File: src/rtl/rr_mux_sched.sv
// rr_mux_sched: round-robin scheduler for a 4:1 x WIDTH mux.
// Drives the mux select, captures the mux output and presents it on a
// registered valid/ready stream together with its channel index.
// Optional feature: define RR_MUX_STATS_EN to add gnt_cnt, four
// saturating 8-bit per-channel grant counters.
module rr_mux_sched #(
  parameter int WIDTH = 4
) (
  input  logic             clk,
  input  logic             rst,
  input  logic [3:0]       in_valid,
  output logic [3:0]       in_ready,
  output logic [1:0]       sel,
  input  logic [WIDTH-1:0] mux_y,
  output logic             out_valid,
  input  logic             out_ready,
  output logic [WIDTH-1:0] out_data,
  output logic [1:0]       out_ch
`ifdef RR_MUX_STATS_EN
  ,
  output logic [31:0]      gnt_cnt
`endif
);

  logic [1:0] ptr;
  logic [1:0] gnt;
  logic       any;
  logic       load;

  assign any  = |in_valid;
  // The output register can take a new word when it is empty or being drained.
  assign load = !out_valid || out_ready;
  // With no requester gnt stays at ptr, so sel == gnt covers both cases.
  assign sel  = gnt;

  // Scan from ptr upward with 2-bit wrap; the nearest requester wins.
  always_comb begin
    // NOTE: every variable gets a default before any conditional write, so no latch is inferred.
    gnt = ptr;
    for (int k = 3; k >= 0; k--) begin
      if (in_valid[ptr + 2'(k)]) gnt = ptr + 2'(k);
    end
  end

  // One-hot accept towards the granted producer when the output can load.
  always_comb begin
    in_ready = '0;
    if (load && any) in_ready[gnt] = 1'b1;
  end

  // Output register and priority pointer; the pointer moves past each grant.
  always_ff @(posedge clk) begin
    // NOTE: sequential state uses non-blocking assignments so all registers update together.
    if (rst) begin
      out_valid <= 1'b0;
      out_data  <= '0;
      out_ch    <= '0;
      ptr       <= '0;
    end else if (load) begin
      if (any) begin
        out_valid <= 1'b1;
        out_data  <= mux_y;
        out_ch    <= gnt;
        ptr       <= gnt + 2'd1;
      end else begin
        out_valid <= 1'b0;
      end
    end
  end

`ifdef RR_MUX_STATS_EN
  logic [7:0] cnt [4];

  // Per-channel grant counters, saturating at 255.
  always_ff @(posedge clk) begin
    // NOTE: this small counter array is explicit state, so it is cleared on reset like any register.
    for (int i = 0; i < 4; i++) begin
      if (rst)                           cnt[i] <= '0;
      else if (in_ready[i] && cnt[i] != 8'hFF) cnt[i] <= cnt[i] + 8'd1;
    end
  end

  assign gnt_cnt = {cnt[3], cnt[2], cnt[1], cnt[0]};
`endif

endmodule

File: config.mk
export PLATFORM = ihp-sg13g2
export DESIGN_NAME = rr_mux_sched
export DESIGN_NICKNAME = d
export VERILOG_FILES = /design/src/rtl/rr_mux_sched.sv
export SDC_FILE = /design/constraint.sdc
export NUM_CORES = 1
export LEC_CHECK = 0
export ABC_AREA = 1
export BUFFER_PORTS_ARGS = -buffer_cell sg13g2_buf_2
export CAP_MARGIN = 20
export CORE_AREA = 18 18 81 84
export DETAILED_ROUTE_END_ITERATION = 8
export DIE_AREA = 0 0 99 102
export GPL_TIMING_DRIVEN = 1
export PLACE_DENSITY_LB_ADDON = 0.12
export SLEW_MARGIN = 20
export SYNTH_ARGS = -nofsm -noshare
export SYNTH_HDL_FRONTEND = slang
export SYNTH_SLANG_ARGS = --single-unit
File: constraint.sdc
create_clock -name clk -period 1.9 [get_ports clk]
set_clock_uncertainty 0.05 [all_clocks]
set_input_delay 0.19 -clock clk [delete_from_list [all_inputs] [get_ports clk]]
set_output_delay 0.19 -clock clk [all_outputs]
set_load 0.1 [all_outputs]
==> impl_metrics.py, run 1 <==
metrics = {
    "die": {
        "row_cnt": 17,
        "initial_core_util_pct": 29.7,
        "die_w_um": 99,
        "well_tap_count": 0,
        "floorplan.io_pins": 24,
        "core_mm2": 0.00401,
        "die_area_mm2": 0.0101,
        "fp.dieH_um": 102,
    },
    "clock_tree": {
        "ctsHtreeMaxLevel": 1,
        "clockBufferDepth": 2,
        "holdBufCountCts": 0,
        "clock_input_transition_at_the_sequential_cells_of_the_worst_setup_and_hold_paths_ns": 0.06,
        "clk_root_buf": "buf_2",
        "clkLatencyLatePin_ns": 0.16,
        "numClockSinks": 9,
        "numCtsBuffers": 3,
        "tritoncts_clock_tree": "done",
    },
    "timing": {
        "setup_slack_ns": 0.208,
        "final.hold.worst_slack_ns": 0.105,
        "finalHoldViolations": 0,
        "tightestPinTransition_ns": 0.223,
        "timing.setup.tns_ns": 0,
        "fanout_violations": 0,
        "rsz0062_at_grt": "no",
        "final-max-slew-violation-count": 0,
        "maxClockFrequency_mhz": 591,
        "slew_limit_headroom_pct": 91.1,
        "period_share_pct": 89.0,
        "final_period_minus_worst_setup_slack_ns": 1.69,
        "setup_viol": 0,
    },
    "global_route": {
        "grt_max_degree": 9,
        "antenna_found_initial": 0,
        "global_route.overflow_total": 0,
        "wire_length_of_the_first_global_routing_pass_mm": 3.61,
        "first_global_vias": 653,
        "groute.usage.overall_pct": 3.24,
    },
    "hold_path": {
        "min_delay_worst_endpoint": "out_ch[0]$_SDFFE_PP0P_",
        "holdPathStages": 2,
        "hold_start": "rst",
        "hold_path_class": "in2reg",
    },
    "synthesis": {
        "ys.warnings.count": 1,
        "synth_top_cells_by_count": "nand2_1, inv_1, nor2_1",
        "synth.lib_cells_used.distinct": 22,
        "postSynthRegisterBits": 9,
        "synth.most_common_cell": "nand2_1",
        "synth_area_leader": "dfrbpq_1",
        "synthFlopType": "dfrbpq_1",
        "synth_area_mm2": 0.00119,
        "synth_area_leaders": "dfrbpq_1, nand2_1, a21oi_1",
        "syn-instance-count": 92,
        "share_of_the_synthesized_area_in_the_top_cell_type_pct": 37.0,
        "synth.yosys.seq_area_share_pct": 37.0,
        "post_synth.cell_area_avg_um2": 12.9,
    },
    "power": {
        "power_density_mw_per_mm2": 887,
        "combPwrFrac_pct": 68.6,
        "power.internal_mw": 0.561,
        "clkPwrFrac_pct": 5.7,
        "fin_total_pwr_mw": 1.31,
        "share_of_power_burned_in_registers_pct": 25.7,
        "netSwitchingFraction_pct": 57.0,
        "ir_drop_uv": 8450,
        "p_switching_mw": 0.745,
        "p_leak_nw": 160,
    },
    "critical_path": {
        "r2r.worst_path.cells": 10,
        "worstReg2RegEnd": "ptr[1]$_SDFFE_PP0P_",
        "critical-path-slowest-cell": "dfrbpq_2",
        "timing.critical_path.buf_inv": 1,
        "required_time_reported_for_the_critical_path_endpoint_ns": 1.66,
        "cp.arrival_ns": 1.45,
        "reg2reg_slack_ns": 0.59,
        "path_cells": "xnor2_1 -> nand2_1 -> nand2_1 -> nand2_1 -> nand2_2 -> nand2_2 -> xnor2_1 -> nand2_2 -> nor2_2 -> buf_2",
        "cp-end-kind": "output port",
        "worst_path_largest_cell_delay_ns": 0.27,
        "timing_worst_setup_path_type": "reg2out",
        "largest_fanout_on_the_critical_path": 8,
        "critical-path-top-delay-family": "simple AND/OR/NAND/NOR gates",
        "reg_to_reg_startpoint": "ptr[0]$_SDFFE_PP0P_",
        "crit_path_start_kind": "flip-flop",
    },
    "drt": {
        "wirelength_metal2_mm": 1.18,
        "avgViaCountPerCell": 4.78,
        "totalWireLength_mm": 2.23,
        "metal3WireLength_mm": 1.05,
        "routed_wire_length_per_instance_um": 17.4,
        "num_vias": 612,
        "detailed_route_iter0_violations": 9,
        "post-route-drc-count": 0,
        "wl_metal4_um": 0,
        "drtAntennaViolNets": 0,
        "drt_pre_antenna_iters": 2,
    },
    "layout": {
        "nFillCells": 290,
        "syn2layout_area_growth_pct": 23.8,
        "final_cell_area_mm2": 0.00147,
        "num-nets-final": 140,
        "antenna_cells": 0,
        "drive_gt1_share_pct": 32.8,
    },
    "place": {
        "hpwl_after_dpl_mm": 1.89,
        "dpl_cell_area_mm2": 0.00143,
        "dpl_worst_slack_ns": 0.305,
        "port-buffer-count": 23,
        "placer_congestion": 0.517,
    },
    "status": {
        "status": "completed",
    },
    "run": {
        "cap_viol_max_count": 0,
    },
}
==> worst max-delay path by stage <==
stage | startpoint | endpoint | slack, ns | cells past startpoint
floorplan | ptr[0]$_SDFFE_PP0P_ | in_ready[3] | -0.31 | 10
global placement | ptr[1]$_SDFFE_PP0P_ | in_ready[3] | 0.29 | 10
CTS | ptr[1]$_SDFFE_PP0P_ | in_ready[3] | 0.11 | 10
global route | ptr[1]$_SDFFE_PP0P_ | in_ready[3] | 0.02 | 10
detailed placement | ptr[1]$_SDFFE_PP0P_ | in_ready[3] | 0.31 | 10
finish | ptr[0]$_SDFFE_PP0P_ | in_ready[3] | 0.21 | 10
==> cells in the final DEF (no fill, tap or decap), types with 5 or more instances in the layout <==
cell type	n
a21oi_1	9
buf_2	26
dfrbpq_1	8
inv_1	10
nand2_1	22
nand2_2	6
nor2_1	9
o21ai_1	5
tiehi	9
==> worst register-to-register path: stages (launching register included) <==
cell and delay [ns]:
dfrbpq_2 0.27, xnor2_1 0.16, nand2_1 0.10, nand2_1 0.05, nand2_1 0.06, nand2_2 0.04
nand2_2 0.05, xnor2_1 0.15, nand2_2 0.10, nor2b_2 0.11, nor2b_2 0.04
==> state kept, by name, indices dropped and copies added (netlist names) <==
name       cells
out_valid      1
out_ch         2
out_data       4
ptr            2
==> cells by family after synthesis <==
family                    synth area share [%]
AOI/OAI and AO/OA                         11.9
xor gates and xnor gates                  3.66
buffers and inverters                     10.5
DFF                                       37.0
other                                    0.610
and+or+nand+nor                           36.3
==> per-stage QoR <==
stage | cells | util, %
after detailed placement | 123 | 35.7
after floorplan | 100 | -
after global routing | 128 | 36.7
after global placement | 123 | 35.7
final | 128 | 36.7
after CTS | 127 | 36.6
==> metal layers <==
metal | part of all wire [%] | GRT usage (%)
Metal5 | 0 | 0
Metal4 | 0 | 0
Metal3 | 47 | 6.02
Metal2 | 53 | 7.01
==> area by class of cell <==
cell class                 instances  area (um2)  area share, %
multi-input combinational         69         624           42.4
sequential                         9         443           30.0
timing repair buffer              26         230           15.6
inverter                          11        78.0           5.30
tie                                9        65.3           4.43
clock buffer                       3        27.2           1.85
clock inverter                     1        5.44          0.369
==> what timing repair did <==
item | 4_1_cts | 5_1_grt
resized for setup | 0 | 0
setup buffers | 0 | 1
setup endpoints to repair | 0 | 1
==> power by group through the flow <==
| stage | Clock, mW | Combinational (mW) | Sequential (mW) |
|---|---|---|---|
| 2_1_floorplan | 0 | 0.718 | 0.398 |
| 3_3_place_gp | 0 | 0.896 | 0.341 |
| 3_5_place_dp | 0 | 0.890 | 0.341 |
| 4_1_cts | 0.0793 | 0.893 | 0.336 |
| 5_1_grt | 0.0879 | 0.963 | 0.341 |
| 6_report | 0.0740 | 0.897 | 0.336 |
No activity file was read; power rests on OpenSTA's default activity.
==> run 2: changes to the inputs <==
--- a/config.mk
+++ b/config.mk
@@ -6,11 +6,11 @@
 export NUM_CORES = 1
 export LEC_CHECK = 0
 export ABC_AREA = 1
-export BUFFER_PORTS_ARGS = -buffer_cell sg13g2_buf_2
 export CAP_MARGIN = 20
 export CORE_AREA = 18 18 81 84
 export DETAILED_ROUTE_END_ITERATION = 8
 export DIE_AREA = 0 0 99 102
+export DONT_BUFFER_PORTS = 1
 export GPL_TIMING_DRIVEN = 1
 export PLACE_DENSITY_LB_ADDON = 0.12
 export SLEW_MARGIN = 20
==> constraint.sdc (replaced) <==
create_clock -name clk -period 1.9 [get_ports clk]
set_clock_uncertainty 0.05 [all_clocks]
set_input_delay 0.38 -clock clk [delete_from_list [all_inputs] [get_ports clk]]
set_output_delay 0.38 -clock clk [all_outputs]
set_load 0.1 [all_outputs]
==> run 2 against run 1 <==
  * Cell count decreased by 9.4%
  * Critical endpoint is now sel[0]
  * Power is 13% higher
  * Highest routed layer is now Metal4
  * Via count fell by 5.6%
==> impl_metrics.py, run 2 (synthesized netlist as in run 1, its figures left out) <==
metrics = {
    "status": {
        "status": "completed",
    },
    "critical_path": {
        "crit_path_start_kind": "flip-flop",
        "largest_fanout_on_the_critical_path": 3,
        "timing_worst_setup_path_type": "reg2out",
        "required_time_reported_for_the_critical_path_endpoint_ns": 1.47,
        "cp.arrival_ns": 1.32,
        "cp-end-kind": "output port",
    },
    "timing": {
        "period_share_pct": 92.3,
        "rsz0062_at_grt": "no",
        "tightestPinTransition_ns": 0.440,
        "finalHoldViolations": 0,
        "final_period_minus_worst_setup_slack_ns": 1.75,
        "maxClockFrequency_mhz": 570,
        "fanout_violations": 0,
        "slew_limit_headroom_pct": 82.5,
        "setup_viol": 0,
        "final-max-slew-violation-count": 0,
    },
    "layout": {
        "antenna_cells": 0,
        "largest_register_ffs": 4,
        "largest_registers": "out_data x4, out_ch x2, ptr x2",
        "syn2layout_area_growth_pct": 25.5,
        "num-nets-final": 128,
        "drive_gt1_share_pct": 31.0,
        "final_common_cell": "nand2_1",
        "top_library_cells_by_usage_in_the_layout_fill_and_taps_aside": "nand2_1, inv_1, nand2_2, a21oi_1, tiehi",
        "finish.cell_count_without_fillers": 116,
        "registers.top_by_ff_count": "out_data",
    },
    "run": {
        "cap_viol_max_count": 0,
    },
    "power": {
        "ir_drop_uv": 9220,
        "p_leak_nw": 164,
        "fin_total_pwr_mw": 1.48,
        "power_density_mw_per_mm2": 988,
    },
    "drt": {
        "detailed_route_iter0_violations": 19,
        "post-route-drc-count": 0,
        "totalWireLength_mm": 2.16,
        "drtAntennaViolNets": 0,
        "drt_pre_antenna_iters": 4,
        "num_vias": 578,
        "routed_wire_length_per_instance_um": 18.6,
        "avgViaCountPerCell": 4.98,
    },
    "clock_tree": {
        "tritoncts_clock_tree": "done",
        "clkLatencyLatePin_ns": 0.15,
        "ctsHtreeMaxLevel": 1,
        "clock_input_transition_at_the_sequential_cells_of_the_worst_setup_and_hold_paths_ns": 0.05,
        "numClockSinks": 9,
        "clockBufferDepth": 2,
        "numCtsBuffers": 3,
        "clk_root_buf": "buf_2",
        "holdBufCountCts": 0,
    },
    "die": {
        "die_area_mm2": 0.0101,
        "row_cnt": 17,
        "core_mm2": 0.00401,
        "initial_core_util_pct": 29.7,
        "die_w_um": 99,
        "floorplan.io_pins": 24,
        "well_tap_count": 0,
        "fp.dieH_um": 102,
    },
    "global_route": {
        "global_route.overflow_total": 0,
        "antenna_found_initial": 0,
        "groute.usage.overall_pct": 3.18,
        "first_global_vias": 574,
        "wire_length_of_the_first_global_routing_pass_mm": 3.46,
        "grt_max_degree": 9,
    },
    "hold_path": {
        "hold_path_class": "in2reg",
    },
    "place": {
        "placer_congestion": 0.484,
        "hpwl_after_dpl_mm": 1.83,
        "port-buffer-count": 0,
        "placed_cells": 109,
    },
}
-- run 2: cell count changes in the layout (fill, tap and decap cells not counted), moves of 2 or more --
cell     delta
nand2_2     +3
nor2_2      +3
nor2_1      -3
nor3_1      -2
buf_4       +3
nor3_2      +2
buf_8       +3
buf_1       +3
nand2_1     -3
buf_2      -22
-- run 2: path summary, 6_finish.rpt --
kind | startpoint | endpoint | slack (ns) | cells after the start
max | ptr[0]$_SDFFE_PP0P_ | sel[0] | 0.15 | 10
min reg2reg | out_valid$_SDFFE_PP0P_ | out_valid$_SDFFE_PP0P_ | 0.28 | 2
max reg2reg | ptr[0]$_SDFFE_PP0P_ | out_ch[0]$_SDFFE_PP0P_ | 0.61 | 11
min | rst | out_valid$_SDFFE_PP0P_ | 0.22 | 1
-- run 2: final cells by class --
class	instances	area, um2
sequential	9	445
clock inverter	1	5.44
tie	9	65.3
clock buffer	3	27.2
timing repair buffer	14	212
fill	272	2520
inverter	11	78.0
multi-input combinational	69	660
-- run 2: what timing repair did --
| action | in CTS | in global routing |
|---|---|---|
| setup endpoints to repair | 2 | 3 |
| resized for setup | 2 | 1 |
| gates cloned | 0 | 0 |
| setup buffers | 0 | 3 |
| pin swaps | 0 | 2 |
-- run 2: routing by layer --
layer	up-vias	GRT usage, %	wire length, um
Metal4	0	0	17
Metal2	239	7.05	1100
Metal1	333	-	-
Metal5	-	0	0
Metal3	6	5.76	1050
-- run 2: where the power goes --
group	internal (mW)	switching, mW
clock	0.0329	0.0399
sequential	0.308	0.0883
combinational	0.362	0.645
total	0.702	0.773
-- run 2: through the flow --
stage,instance area (um2),setup TNS [ns],setup WS [ns],util (%),hold WS (ns)
4_1_cts,1470,0,0.0581,36.6,0.213
3_3_place_gp,1430,0,0.138,35.6,0.262
3_5_place_dp,1430,0,0.173,35.6,0.265
5_1_grt,1490,0,0.0282,37.2,0.197
6_report,1490,0,0.146,37.2,0.221
2_1_floorplan,1300,-1.42,-0.555,-,0.333
-- run 2: critical path, stage by stage, from the launching register on --
cell and delay [ns]:
dfrbpq_2 0.21, buf_1 0.08, xnor2_1 0.12, nand2_1 0.09
nand2_1 0.05, nand2_1 0.06, nand2_2 0.04, nand2_2 0.05
xnor2_1 0.16, buf_1 0.13, buf_4 0.17
==> run 3: changes to the inputs <==
--- a/config.mk
+++ b/config.mk
@@ -12,7 +12,7 @@
 export DIE_AREA = 0 0 99 102
 export DONT_BUFFER_PORTS = 1
 export GPL_TIMING_DRIVEN = 1
-export PLACE_DENSITY_LB_ADDON = 0.12
+export PLACE_DENSITY = 0.56
 export SLEW_MARGIN = 20
 export SYNTH_ARGS = -nofsm -noshare
 export SYNTH_HDL_FRONTEND = slang
==> run 3 against run 2 <==
  * Die area did not move
  * First-iteration DRC count is 42% lower
  * Highest routed layer unchanged
  * Combinational power is essentially flat
  * Cell count is the same
  * Sequential power up 4%
  * Final area decreased by 1.3%
  * Via count is 1.9% lower
  * Setup slack worse by 0.017 ns
  * Fmax fell by 0.98%
  * Count of clock-buffer cells in the layout unchanged
  * Register-to-register slack lost 0.08 ns
==> impl_metrics.py, run 3 (synthesized netlist as in run 1, its figures left out) <==
metrics = {
    "layout": {
        "registers.top_by_ff_count": "out_data",
        "final_common_cell": "nand2_1",
        "drive_gt1_share_pct": 29.3,
        "largest_register_ffs": 4,
        "top_library_cells_by_usage_in_the_layout_fill_and_taps_aside": "nand2_1, inv_1, nand2_2, a21oi_1, tiehi",
        "largest_registers": "out_data x4, out_ch x2, ptr x2",
        "num-nets-final": 128,
        "final_cell_area_mm2": 0.00147,
        "syn2layout_area_growth_pct": 23.8,
        "antenna_cells": 0,
    },
    "power": {
        "p_switching_mw": 0.773,
        "netSwitchingFraction_pct": 53.0,
        "ir_drop_uv": 8030,
        "power.internal_mw": 0.685,
        "p_leak_nw": 163,
        "clkPwrFrac_pct": 4.9,
        "power_density_mw_per_mm2": 990,
        "share_of_power_burned_in_registers_pct": 28.2,
        "combPwrFrac_pct": 66.9,
    },
    "clock_tree": {
        "holdBufCountCts": 0,
        "clk_root_buf": "buf_2",
        "clockBufferDepth": 2,
        "numCtsBuffers": 3,
        "clock_input_transition_at_the_sequential_cells_of_the_worst_setup_and_hold_paths_ns": 0.05,
        "clkLatencyLatePin_ns": 0.15,
        "tritoncts_clock_tree": "done",
        "numClockSinks": 9,
        "ctsHtreeMaxLevel": 1,
    },
    "timing": {
        "final-max-slew-violation-count": 0,
        "period_share_pct": 93.2,
        "finalHoldViolations": 0,
        "final_period_minus_worst_setup_slack_ns": 1.77,
        "timing.setup.tns_ns": 0,
        "slew_limit_headroom_pct": 82.4,
        "maxClockFrequency_mhz": 564,
        "tightestPinTransition_ns": 0.442,
        "setup_viol": 0,
        "fanout_violations": 0,
    },
    "critical_path": {
        "reg_to_reg_startpoint": "ptr[0]$_SDFFE_PP0P_",
        "critical-path-slowest-cell": "dfrbpq_2",
        "timing.critical_path.from": "ptr[0]$_SDFFE_PP0P_",
        "cp.arrival_ns": 1.34,
        "worst_path_largest_cell_delay_ns": 0.28,
        "path_cells": "xnor2_1 -> nand2_1 -> nand2_1 -> nand2_1 -> nand2_2 -> nand2_2 -> xnor2_1 -> buf_1 -> buf_2",
        "timing.critical_path.buf_inv": 2,
        "largest_fanout_on_the_critical_path": 8,
        "crit_path_start_kind": "flip-flop",
        "cp-end-kind": "output port",
        "required_time_reported_for_the_critical_path_endpoint_ns": 1.47,
        "timing_worst_setup_path_type": "reg2out",
        "cpMostUsedCell": "nand2_1",
        "critical-path-top-delay-family": "buffers and inverters",
    },
    "drt": {
        "post-route-drc-count": 0,
        "avgViaCountPerCell": 4.89,
        "drtAntennaViolNets": 0,
        "metal3WireLength_um": 972,
        "drt_pre_antenna_iters": 4,
        "totalWireLength_mm": 2.30,
        "wirelength_metal2_mm": 1.30,
        "wl_metal4_um": 29,
        "num_vias": 567,
        "routed_wire_length_per_instance_um": 19.8,
        "detailed_route_iter0_violations": 11,
    },
    "die": {
        "floorplan.io_pins": 24,
        "fp.dieH_um": 102,
        "initial_core_util_pct": 29.7,
        "die_area_mm2": 0.0101,
        "well_tap_count": 0,
        "row_cnt": 17,
        "core_mm2": 0.00401,
        "die_w_um": 99,
    },
    "global_route": {
        "first_global_vias": 565,
        "groute.usage.overall_pct": 3.24,
        "global_route.overflow_total": 0,
        "grt_max_degree": 9,
        "antenna_found_initial": 0,
        "wire_length_of_the_first_global_routing_pass_mm": 3.43,
    },
    "status": {
        "status": "completed",
    },
    "place": {
        "port-buffer-count": 0,
        "dpl_cell_area_mm2": 0.00141,
        "placer_congestion": 0.494,
        "hpwl_after_dpl_mm": 1.95,
    },
    "hold_path": {
        "hold_path_class": "in2reg",
        "hold_start": "rst",
    },
    "run": {
        "cap_viol_max_count": 0,
    },
}
## run 3: cell types whose count changed in the layout (fill, tap and decap cells not counted)
cell	delta
buf_1	+2
buf_2	+1
buf_4	-3
## run 3: routing by layer
| layer | share of wire [%] | global-route usage (%) |
|---|---|---|
| Metal5 | 0 | 0 |
| Metal2 | 56 | 8.18 |
| Metal3 | 42 | 5.09 |
| Metal4 | 1.3 | 0 |
## run 3: through the flow
step / setup slack (ns) / utilization [%] / std cells / power, mW / hold slack [ns]
global route: -0.0309 / 36.7 / 116 / 1.54 / 0.202
CTS: 0.0492 / 36.0 / 112 / 1.44 / 0.217
detailed placement: 0.124 / 35.1 / 108 / 1.36 / 0.263
finish: 0.128 / 36.7 / 116 / 1.46 / 0.221
global placement: 0.169 / 35.1 / 108 / 1.36 / 0.259
floorplan: -0.555 / - / 100 / 1.13 / 0.333
## run 3: layout make-up
class,instances,area (um2)
Tie cell,9,65.3
Clock buffer,3,27.2
Sequential cell,9,445
Timing Repair Buffer,14,192
Clock inverter,1,5.44
Multi-Input combinational cell,69,660
Fill cell,279,2540
Inverter,11,78.0
## run 3: power groups by stage
stage	logic, mW	clock network [mW]	registers, mW
finish	0.976	0.0711	0.411
detailed placement	0.949	0	0.414
global route	1.04	0.0825	0.416
floorplan	0.731	0	0.397
global placement	0.946	0	0.412
CTS	0.951	0.0739	0.412
## run 3: worst paths after layout
kind                             to  cells past startpoint  slack [ns]
max                          sel[0]                      9        0.13
min          out_valid$_SDFFE_PP0P_                      1        0.22
max reg2reg     ptr[1]$_SDFFE_PP0P_                     11        0.53
min reg2reg  out_valid$_SDFFE_PP0P_                      2        0.27
## run 3: repair_timing
| action | CTS | global route |
|---|---|---|
| setup buffers | 0 | 4 |
| endpoints found under the setup margin | 2 | 2 |
| pin swaps | 0 | 3 |
| resized for setup | 1 | 1 |
